<file path="src/rtl/wb_arbiter.sv">
// Round-robin Wishbone classic arbiter: NM masters onto one router port, grant held for the owner's CYC.
// Latency: one cycle from CYC rise to grant; the slave path is combinational while owned.
// Backpressure: masters that are not granted see no ACK/ERR; the watchdog errors out stalled strobes.
module wb_arbiter #(
    parameter int NM      = 2,
    parameter int AW      = 32,
    parameter int DW      = 32,
    parameter int SW      = DW / 8,
    parameter int TIMEOUT = 255
) (
    input  logic             i_clk,
    input  logic             i_reset,
    input  logic [NM-1:0]    i_mcyc,
    input  logic [NM-1:0]    i_mstb,
    input  logic [NM-1:0]    i_mwe,
    input  logic [NM*AW-1:0] i_maddr,
    input  logic [NM*DW-1:0] i_mdata,
    input  logic [NM*SW-1:0] i_msel,
    output logic [NM-1:0]    o_mack,
    output logic [DW-1:0]    o_mdata,
    output logic [NM-1:0]    o_merr,
    output logic             o_scyc,
    output logic             o_sstb,
    output logic             o_swe,
    output logic [AW-1:0]    o_saddr,
    output logic [DW-1:0]    o_sdata,
    output logic [SW-1:0]    o_ssel,
    input  logic             i_sack,
    input  logic [DW-1:0]    i_sdata,
    input  logic             i_serr,
    output logic [NM-1:0]    o_grant
);

    localparam int GW  = (NM > 1) ? $clog2(NM) : 1;
    localparam int WDW = (TIMEOUT > 0) ? $clog2(TIMEOUT + 1) : 1;

    typedef enum logic {IDLE, OWNED} state_t;

    state_t          state_q, state_d;
    logic [GW-1:0]   g_q, g_d;
    logic [GW-1:0]   p_q, p_d;
    logic [WDW-1:0]  wd_q, wd_d;

    logic [NM-1:0]   req_hi;
    logic [GW-1:0]   pick_lo, pick_hi, pick;
    logic            pick_lo_vld, pick_hi_vld;

    logic            owned;
    logic            cyc_g, stb_g, we_g;
    logic [AW-1:0]   addr_g;
    logic [DW-1:0]   data_g;
    logic [SW-1:0]   sel_g;
    logic            wd_fire;

    assign owned   = (state_q == OWNED);
    assign o_mdata = i_sdata;

    // Requests at or above the pointer win; otherwise wrap to the lowest requester.
    always_comb begin
        req_hi      = i_mcyc & ~((NM'(1) << p_q) - NM'(1));
        pick_lo     = '0;
        pick_hi     = '0;
        pick_lo_vld = 1'b0;
        pick_hi_vld = 1'b0;
        for (int i = NM - 1; i >= 0; i--) begin
            if (i_mcyc[i]) begin
                pick_lo     = GW'(i);
                pick_lo_vld = 1'b1;
            end
            if (req_hi[i]) begin
                pick_hi     = GW'(i);
                pick_hi_vld = 1'b1;
            end
        end
        pick = pick_hi_vld ? pick_hi : pick_lo;
    end

    always_comb begin
        cyc_g  = 1'b0;
        stb_g  = 1'b0;
        we_g   = 1'b0;
        addr_g = '0;
        data_g = '0;
        sel_g  = '0;
        for (int i = 0; i < NM; i++) begin
            if (g_q == GW'(i)) begin
                cyc_g  = i_mcyc[i];
                stb_g  = i_mstb[i];
                we_g   = i_mwe[i];
                addr_g = i_maddr[i*AW +: AW];
                data_g = i_mdata[i*DW +: DW];
                sel_g  = i_msel[i*SW +: SW];
            end
        end
    end

    always_comb begin
        state_d = state_q;
        g_d     = g_q;
        p_d     = p_q;
        case (state_q)
            IDLE: begin
                if (pick_lo_vld) begin
                    g_d     = pick;
                    state_d = OWNED;
                end
            end
            OWNED: begin
                if (!cyc_g) begin
                    state_d = IDLE;
                    p_d     = (g_q == GW'(NM - 1)) ? '0 : g_q + GW'(1);
                end
            end
            default: state_d = IDLE;
        endcase
    end

    // A slave response always beats the timeout in the same cycle.
    always_comb begin
        wd_fire = (TIMEOUT > 0) && owned && stb_g && (wd_q == WDW'(TIMEOUT))
                  && !i_sack && !i_serr;
        wd_d = wd_q;
        if (!owned || !stb_g || i_sack || i_serr || wd_fire) begin
            wd_d = '0;
        end else if (wd_q != WDW'(TIMEOUT)) begin
            wd_d = wd_q + WDW'(1);
        end
    end

    always_comb begin
        o_scyc  = 1'b0;
        o_sstb  = 1'b0;
        o_swe   = 1'b0;
        o_saddr = '0;
        o_sdata = '0;
        o_ssel  = '0;
        o_grant = '0;
        o_mack  = '0;
        o_merr  = '0;
        if (owned) begin
            o_scyc  = cyc_g;
            o_sstb  = stb_g;
            o_swe   = we_g;
            o_saddr = addr_g;
            o_sdata = data_g;
            o_ssel  = sel_g;
            for (int i = 0; i < NM; i++) begin
                if (g_q == GW'(i)) begin
                    o_grant[i] = 1'b1;
                    o_mack[i]  = i_sack;
                    o_merr[i]  = i_serr | wd_fire;
                end
            end
        end
    end

    always_ff @(posedge i_clk) begin
        if (i_reset) begin
            state_q <= IDLE;
            g_q     <= '0;
            p_q     <= '0;
            wd_q    <= '0;
        end else begin
            state_q <= state_d;
            g_q     <= g_d;
            p_q     <= p_d;
            wd_q    <= wd_d;
        end
    end

endmodule

</file>
<file path="config.mk">
export PLATFORM = asap7
export DESIGN_NAME = wb_arbiter
export DESIGN_NICKNAME = d
export VERILOG_FILES = /design/src/rtl/wb_arbiter.sv
export SDC_FILE = /design/constraint.sdc
export NUM_CORES = 1
export LEC_CHECK = 0
export BUFFER_PORTS_ARGS = -buffer_cell BUFx3_ASAP7_75t_R
export CORE_UTILIZATION = 36
export CORNER = TC
export DETAILED_ROUTE_END_ITERATION = 6
export PLACE_DENSITY = 0.94
export SETUP_SLACK_MARGIN = 2.0
export SLEW_MARGIN = 20
export SYNTH_ARGS = -nofsm -noshare
export SYNTH_HDL_FRONTEND = slang
export SYNTH_SLANG_ARGS = --single-unit
</file>
<file path="constraint.sdc">
# times in ps, capacitances in fF
create_clock -name i_clk -period 268 [get_ports i_clk]
set_clock_uncertainty 5 [all_clocks]
set_input_delay 0 -clock i_clk [delete_from_list [all_inputs] [get_ports i_clk]]
set_output_delay 0 -clock i_clk [all_outputs]
set_load 2 [all_outputs]
</file>
==> summary.md, run 1 <==
| Metric | Value |
|---|---|
| Status | `finished, final reports clean` |
| Slowest Stage Delay on Critical Path | `73 ps` |
| Buffers & Inverters on Critical Path | `2` |
| P_sw | `roughly 100 uW` |
| Syn avg cell area | `just over 0.09 um2` |
| Post-synthesis sequential area ratio | `about a tenth` |
| Final non-filler cell total | `622` |
| Die H | `11.3 um` |
| Cell count after synthesis | `333` |
| Post-synthesis xor/xnor area fraction | `2.06%` |
| Initial core utilization | `36.7%` |
| Final worst path period share | `97.1%` |
| Routed WL per cell | `approximately 2.0 um` |
| Vias in the first global route | `3871` |
| TritonCTS sink count | `11` |
| Clk root buf | `BUFx2` |
| Drt total wl | `1240 um` |
| Layout Nets | `approximately 730` |
| Worst setup SP type | `flip-flop` |
| Post-route cell area | `52.8 um2` |
| Top delay family on crit path | `flip-flops` |
| Row count | `34` |
| Grt ovf | `0` |
| First-pass detailed-route iteration total | `2` |
| Slew margin rel. | `65.5%` |
| Setup TNS Final | `0 ps` |
| Synth area leaders | `AND2x2 41%, AO21x1 20%, BUFx2 13%, DFFHQNx1 10%, OAI21x1 2.3%` |
| Crit end category | `primary output` |
| Fraction of layout cells with a size suffix above 1 | `79.6%` |
| ANT nets after route | `0` |
| N_diodes | `0` |
| Clock Tree Buf Depth | `2` |
| Multi-input gate area | `23.3 um2` |
| RR Startpoint | `wd_q[3]$_SDFFE_PP0P_` |
| Placed cell count | `around 580` |
| Post-synth top area share | `40.5%` |
| FF+latch area | `3.22 um2` |
| Post-synthesis simple-gate area fraction | `48.8%` |
| Syn_nets | `between 500 and 600` |
| Num ports | `287` |
| Setup ws final | `7.70 ps` |
| DIE AREA | `about 130 um2` |
| Post-synthesis adder-cell area fraction | `0%` |
| Critical path data arrival time | `between 200 and 300 ps` |
| Complex-gate fraction of the synthesized area | `24.0%` |
| Sw Share | `33.0%` |
| Flop pwr share | `between 10% and 20%` |
| Total power | `315 uW` |
| Core Region | `approximately 85 um2` |
| FF-to-FF End | `wd_q[7]$_SDFFE_PP0P_` |
| Final core occ | `62.3%` |
| Fill cell count | `429` |
| Fraction of registers with async set/reset | `0%` |
| Final slew viol count | `0` |
| R2R depth | `4` |
| Vias per cell | `a little over 6` |
| Top FF cell, synth | `DFFHQNx1` |
| CTS tree | `done` |
| Final Hold Fails | `0` |
| Maximum fanout along the worst path | `42` |
| Hold WC Path Type | `input port to flip-flop` |
| Crit-path slowest cell | `DFFHQNx2` |
| Worst skew pair latency | `40 ps` |
| Input/output buffers | `roughly 220` |
| Leading area contributor after synthesis | `AND2x2` |
| Synth Register Bits | `11` |
| Logic pwr share | `73.6%` |
| Netlist Area Pre-Place | `31.1 um2` |
| Tmin final | `about 260 ps` |
| Internal power | `between 200 and 250 uW` |
| Crit path depth | `5` |
| Most frequent CP cell | `AND2x2` |
| Worst-Margin Slew | `110 ps` |
| HPWL after DPL | `942 um` |
| Max rail drop VDD | `1.38 mV` |
| Max-cap viol count | `0` |
| Crit-path cells | `BUFx10 > AND2x2 > AO21x1 > AND2x2 > BUFx3` |
| Setup WS pre-CTS | `42.6 ps` |
| CTS buffer count | `3` |
| Residual DRC | `0` |
| Max frequency | `3.84 GHz` |
| Worst EP required | `between 200 and 300 ps` |
| First-pass GRT wire length | `1850 um` |
| CP startpoint | `g_q$_SDFFE_PP0P_` |
| Setup violations, final | `0` |
| Largest net degree at the start of global routing | `48` |
| Synth cell types | `22` |
| Reg clk slew, reported paths | `21 ps` |
| Vias | `about 3.8k` |
| R2r setup slk | `42 ps` |
| Main combinational cell family by area after synthesis | `simple AND/OR/NAND/NOR gates` |
| Critical path type | `flip-flop to primary output` |
| Critical path capture point | `o_sdata[28]` |
| Final hold slack | `10.1 ps` |
| Layout area overhead | `69.9%` |
| PwrDens | `around 6000 mW/mm2` |
| P_leak | `57.3 nW` |
| Die Wd | `11.3 um` |
| H-Tree Depth | `1` |
| Yosys warns | `1` |
| GR Util All Layers | `between 10% and 20%` |
| RD Place Congestion | `0.558` |
| Area after DPL | `about 50 um2` |
| RSZ-0062 raised after global routing | `true` |
| Clk network pwr share | `9.9%` |
| DRT iter0 DRCs | `64` |
synthesized netlist by cell type (2+ instances only):
library cell,number
DFFHQNx1,11
BUFx2,56
AND2x2,144
OR4x1,3
XOR2x2,4
INVx1,8
NAND2x1,4
BUFx3,2
OR2x2,2
AO21x1,72
AND3x1,3
OAI21x1,6
AND4x2,5
OR3x1,2
AOI21x1,2
AND4x1,2
NOR2x1,2
worst register-to-register path: stages (launching register included):
cell	delay, ps
DFFHQNx1	55
OR5x2	70
OR3x2	49
BUFx3	26
AND4x2	18
metal layers:
layer,vias to the layer above,part of all wire [%],wire length [um],track usage [%]
M1,1487,-,-,-
M4,153,18,218,6.36
M3,379,42,515,21.2
M2,1770,29,358,21.1
M7,-,0,0,0
M6,0,0,0,0
M5,0,12,145,7.07
layout make-up:
type,instances,share of cell area [%]
repair buffers,275,44.8
inverters,8,0.718
multi-input cells,256,44.1
well taps,68,3.75
clock buffers,4,0.552
flip-flops and latches,11,6.10
cells by family (layout without fill, tap and decap cells):
logic type,after synthesis,in the layout
flip-flops,11,11
XOR/XNOR,4,4
buffers and inverters,66,287
AO/OA/AOI/OAI,82,82
AND/OR/NAND/NOR,170,170
sequential cells by signal, summed over array words and instances (netlist names):
| register | count |
|---|---|
| g_q | 1 |
| owned | 1 |
| p_q | 1 |
| wd_q | 8 |
placed cells by master, fill, tap and decap left out:
cell and count:
AND2x2 144, AND3x1 3, AND4x1 2, AND4x2 5, AO21x1 72, AO32x1 1
AOI21x1 2, BUFx10 1, BUFx2 44, BUFx3 232, BUFx4f 1, BUFx6f 1
DFFHQNx1 10, DFFHQNx2 1, INVx1 6, INVx2 2, NAND2x1 4, NOR2x1 2
OA21x2 1, OAI21x1 6, OR2x2 2, OR2x4 1, OR3x1 2, OR3x2 1
OR4x1 3, OR5x2 1, XOR2x2 4
timing repair:
action,CTS,global route
setup buffers,2,1
endpoints found under the setup margin,42,46
hold buffers,40,0
endpoints found under the hold margin,35,0
pin swaps,1,1
gates resized for setup,2,4
power groups by stage:
stage / sequential (mW) / combinational (mW) / clock (mW)
after floorplan: 0.0532 / 0.138 / 0
after global placement: 0.0536 / 0.213 / 0
after detailed placement: 0.0537 / 0.215 / 0
after CTS: 0.0518 / 0.231 / 0.0309
after global routing: 0.0519 / 0.241 / 0.0328
final: 0.0518 / 0.232 / 0.0312
how the worst min path moves through the flow:
| stage | start | to | slack (ps) | depth (start not counted) |
|---|---|---|---|---|
| 2_1_floorplan | i_reset | p_q$_SDFFE_PP0P_ | -10 | 1 |
| 3_3_place_gp | i_sdata[0] | o_mdata[0] | -5 | 0 |
| 3_5_place_dp | i_sdata[0] | o_mdata[0] | -5 | 0 |
| 4_1_cts | i_reset | p_q$_SDFFE_PP0P_ | 10 | 5 |
| 5_1_grt | i_mcyc[1] | g_q$_SDFFE_PP0P_ | 11 | 4 |
| 6_report | i_mcyc[1] | g_q$_SDFFE_PP0P_ | 10 | 4 |
No activity file was read; power rests on OpenSTA's default activity.
==> inputs of run 2 (changes only) <==
--- a/config.mk
+++ b/config.mk
@@ -5,8 +5,9 @@
 export SDC_FILE = /design/constraint.sdc
 export NUM_CORES = 1
 export LEC_CHECK = 0
+export ABC_AREA = 1
 export BUFFER_PORTS_ARGS = -buffer_cell BUFx3_ASAP7_75t_R
-export CORE_UTILIZATION = 36
+export CORE_UTILIZATION = 31
 export CORNER = TC
 export DETAILED_ROUTE_END_ITERATION = 6
 export PLACE_DENSITY = 0.94
==> run 2 against run 1 <==
Compared with the run above: sequential cell count unchanged; routed wire length decreased by 4.8%; register-to-register slack improved by 5 ps; critical endpoint is now o_sdata[8].
==> summary.md, run 2 <==
| Metric | Value |
|---|---|
| Status | `finished, final reports clean` |
| Reg clk slew, reported paths | `24 ps` |
| Vias per cell | `6.40` |
| Most numerous cell in the Yosys netlist | `AO22x1` |
| RSZ-0062 raised after global routing | `true` |
| Synth area leaders | `AO22x1 40%, BUFx2 14%, DFFHQNx1 14%, NAND2x1 4.3%, NOR2x1 3.9%` |
| Vias in the first global route | `3133` |
| Setup violations, final | `0` |
| Largest Register | `wd_q` |
| DIE AREA | `between 100 and 150 um2` |
| Commonest non-fill, non-tap cells in the layout | `232 x BUFx3, 68 x AO22x1, 44 x BUFx2` |
| Final Hold Fails | `0` |
| Layout Nets | `around 610` |
| Synth Register Bits | `11` |
| PwrDens | `~5700 mW/mm2` |
| H-Tree Depth | `1` |
| Residual DRC | `0` |
| Tmin final | `between 200 and 300 ps` |
| Post-synth top area share | `40.0%` |
| Top delay family on crit path | `flip-flops` |
| Routed WL per cell | `2.41 um` |
| Worst-Margin Slew | `61.6 ps` |
| Cell count after synthesis | `194` |
| M4 usage | `approximately 7.4%` |
| Final worst path period share | `a little over nine tenths` |
| Slowest Stage Delay on Critical Path | `roughly 80 ps` |
| Max-cap viol count | `0` |
| Final hold slack | `8.35 ps` |
| Critical path data arrival time | `257 ps` |
| Clk root buf | `BUFx2` |
| Die Wd | `between 10 and 15 um` |
| Crit end category | `primary output` |
| Post-synthesis sequential area ratio | `~14%` |
| ANT nets after route | `0` |
| Wl on M2 | `~350 um` |
| Syn_nets | `around 370` |
| Max frequency | `3.82 GHz` |
| Most common cell after layout, fill and taps aside | `BUFx3` |
| Critical path type | `flip-flop to primary output` |
| Worst EP required | `263 ps` |
| Initial core utilization | `31.9%` |
| Synth top cells by count | `69 x AO22x1, 45 x BUFx2, 12 x INVx1, 11 x DFFHQNx1, 11 x NAND2x1` |
| Row count | `31` |
| N_diodes | `0` |
| Die H | `10.5 um` |
| P_leak | `between 40 and 50 nW` |
| Final slew viol count | `0` |
| Synth cell types | `24` |
| Clock Tree Buf Depth | `2` |
| Core Region | `71.0 um2` |
| Max reg flops | `8` |
| Worst skew pair latency | `between 40 and 50 ps` |
| Num ports | `approximately 290` |
| Largest net degree at the start of global routing | `43` |
| DRT iter0 DRCs | `82` |
| Drt total wl | `1180 um` |
| GR Util All Layers | `between 10% and 20%` |
| HPWL after DPL | `889 um` |
| RD Place Congestion | `0.570` |
| Syn avg cell area | `between 0.1 and 0.15 um2` |
| Top FF cell, synth | `DFFHQNx1` |
| Max rail drop VDD | `1.23 mV` |
| Maximum fanout along the worst path | `40` |
| Worst setup SP type | `flip-flop` |
| CTS tree | `done` |
| TritonCTS sink count | `11` |
| Hold WC Path Type | `input port to flip-flop` |
| Yosys warns | `1` |
| First-pass GRT wire length | `~1700 um` |
| Crit-path slowest cell | `DFFHQNx2` |
| First-pass detailed-route iteration total | `3` |
| Vias | `3121` |
| Netlist Area Pre-Place | `22.6 um2` |
| Layout area overhead | `98.8%` |
| CTS buffer count | `3` |
| Fraction of layout cells with a size suffix above 1 | `between 70% and 80%` |
| Total power | `255 uW` |
| Buffers & Inverters on Critical Path | `2` |
| Leading area contributor after synthesis | `AO22x1` |
| Setup TNS Final | `0 ps` |
| GR Util M3 | `22.7%` |
| Fraction of registers with async set/reset | `0%` |
| Crit-path cells | `NOR2x2 > BUFx5 > AO22x1 > BUFx3` |
| Grt ovf | `0` |
| Slew margin rel. | `80.8%` |
| WL M3 | `495 um` |
| Busiest grt layer | `M3` |
| Input/output buffers | `222` |
| M4 wire len | `197 um` |
| M2 usage | `21.2%` |
==> run 2: cell count changes in the layout (fill, tap and decap cells not counted), sizes merged, moves of 4 or more <==
| cell | change |
|---|---|
| NOR3 | +4 |
| AO22 | +69 |
| OAI21 | -6 |
| AND2 | -140 |
| INV | +6 |
| AOI21 | +4 |
| AO21 | -71 |
| AND4 | -7 |
| NOR2 | +10 |
| NAND2 | +7 |
==> run 2: logic make-up (layout without fill, tap and decap cells) <==
family	Yosys count	in the layout	share of synthesized area [%]
DFF	11	11	14.2
and+or+nand+nor	37	37	17.7
buffers and inverters	61	293	18.6
xor gates and xnor gates	5	5	3.54
AOI/OAI and AO/OA	80	80	46.1
==> run 2: cell type report <==
class	instances	area [um2]
Timing Repair Buffer	275	23.5
Fill cell	336	26.0
Multi-Input combinational cell	122	15.3
Sequential cell	11	3.24
Inverter	14	0.685
Tap cell	62	1.81
Clock buffer	4	0.423
==> run 2: timing repair <==
item | in CTS | in global routing
setup buffers | 1 | 6
resized for setup | 5 | 4
pin swaps | 0 | 2
hold buffers | 41 | 0
endpoints found under the hold margin | 38 | 0
setup endpoints to repair | 7 | 7
==> run 2: power by group <==
group          internal [mW]  switching, mW  total [mW]
Clock                 0.0270         0.0181      0.0452
Combinational         0.0956         0.0623       0.158
Sequential            0.0497        0.00183      0.0516
==> run 2: final timing paths <==
kind                                        endpoint  cells after the start                  from  slack, ps
worst min-delay path            wd_q[1]$_SDFFE_PP0P_                      4                i_serr          8
worst min register to register  wd_q[7]$_SDFFE_PP0P_                      3  wd_q[7]$_SDFFE_PP0P_         67
worst max register to register      p_q$_SDFFE_PP0P_                      7      g_q$_SDFFE_PP0P_         47
worst max-delay path                      o_sdata[8]                      4      owned$_SDFF_PP0_          6
==> run 2: worst min-delay path, delay by kind of cell <==
| family | cells | cell delay [ps] |
|---|---|---|
| buffers and inverters | 1 | 13 |
| and+or+nand+nor | 3 | 57 |
==> run 2: per-stage QoR <==
stage	cell area (um2)	util, %	worst slack [ps]	cells
after floorplan	22.6	-	63.9	194
after global placement	40.8	57.5	47.9	436
after detailed placement	40.8	57.5	44.8	436
after CTS	44.4	62.6	7.92	482
after global routing	45.0	63.4	-0.443	488
final	45.0	63.4	5.88	488
==> run 2: routing by layer <==
layer / part of all wire, % / vias up
M2: 29 / 1430
M1: - / 1145
M5: 12 / 0
M7: 0 / -
M6: 0 / 0
M4: 17 / 171
M3: 42 / 375
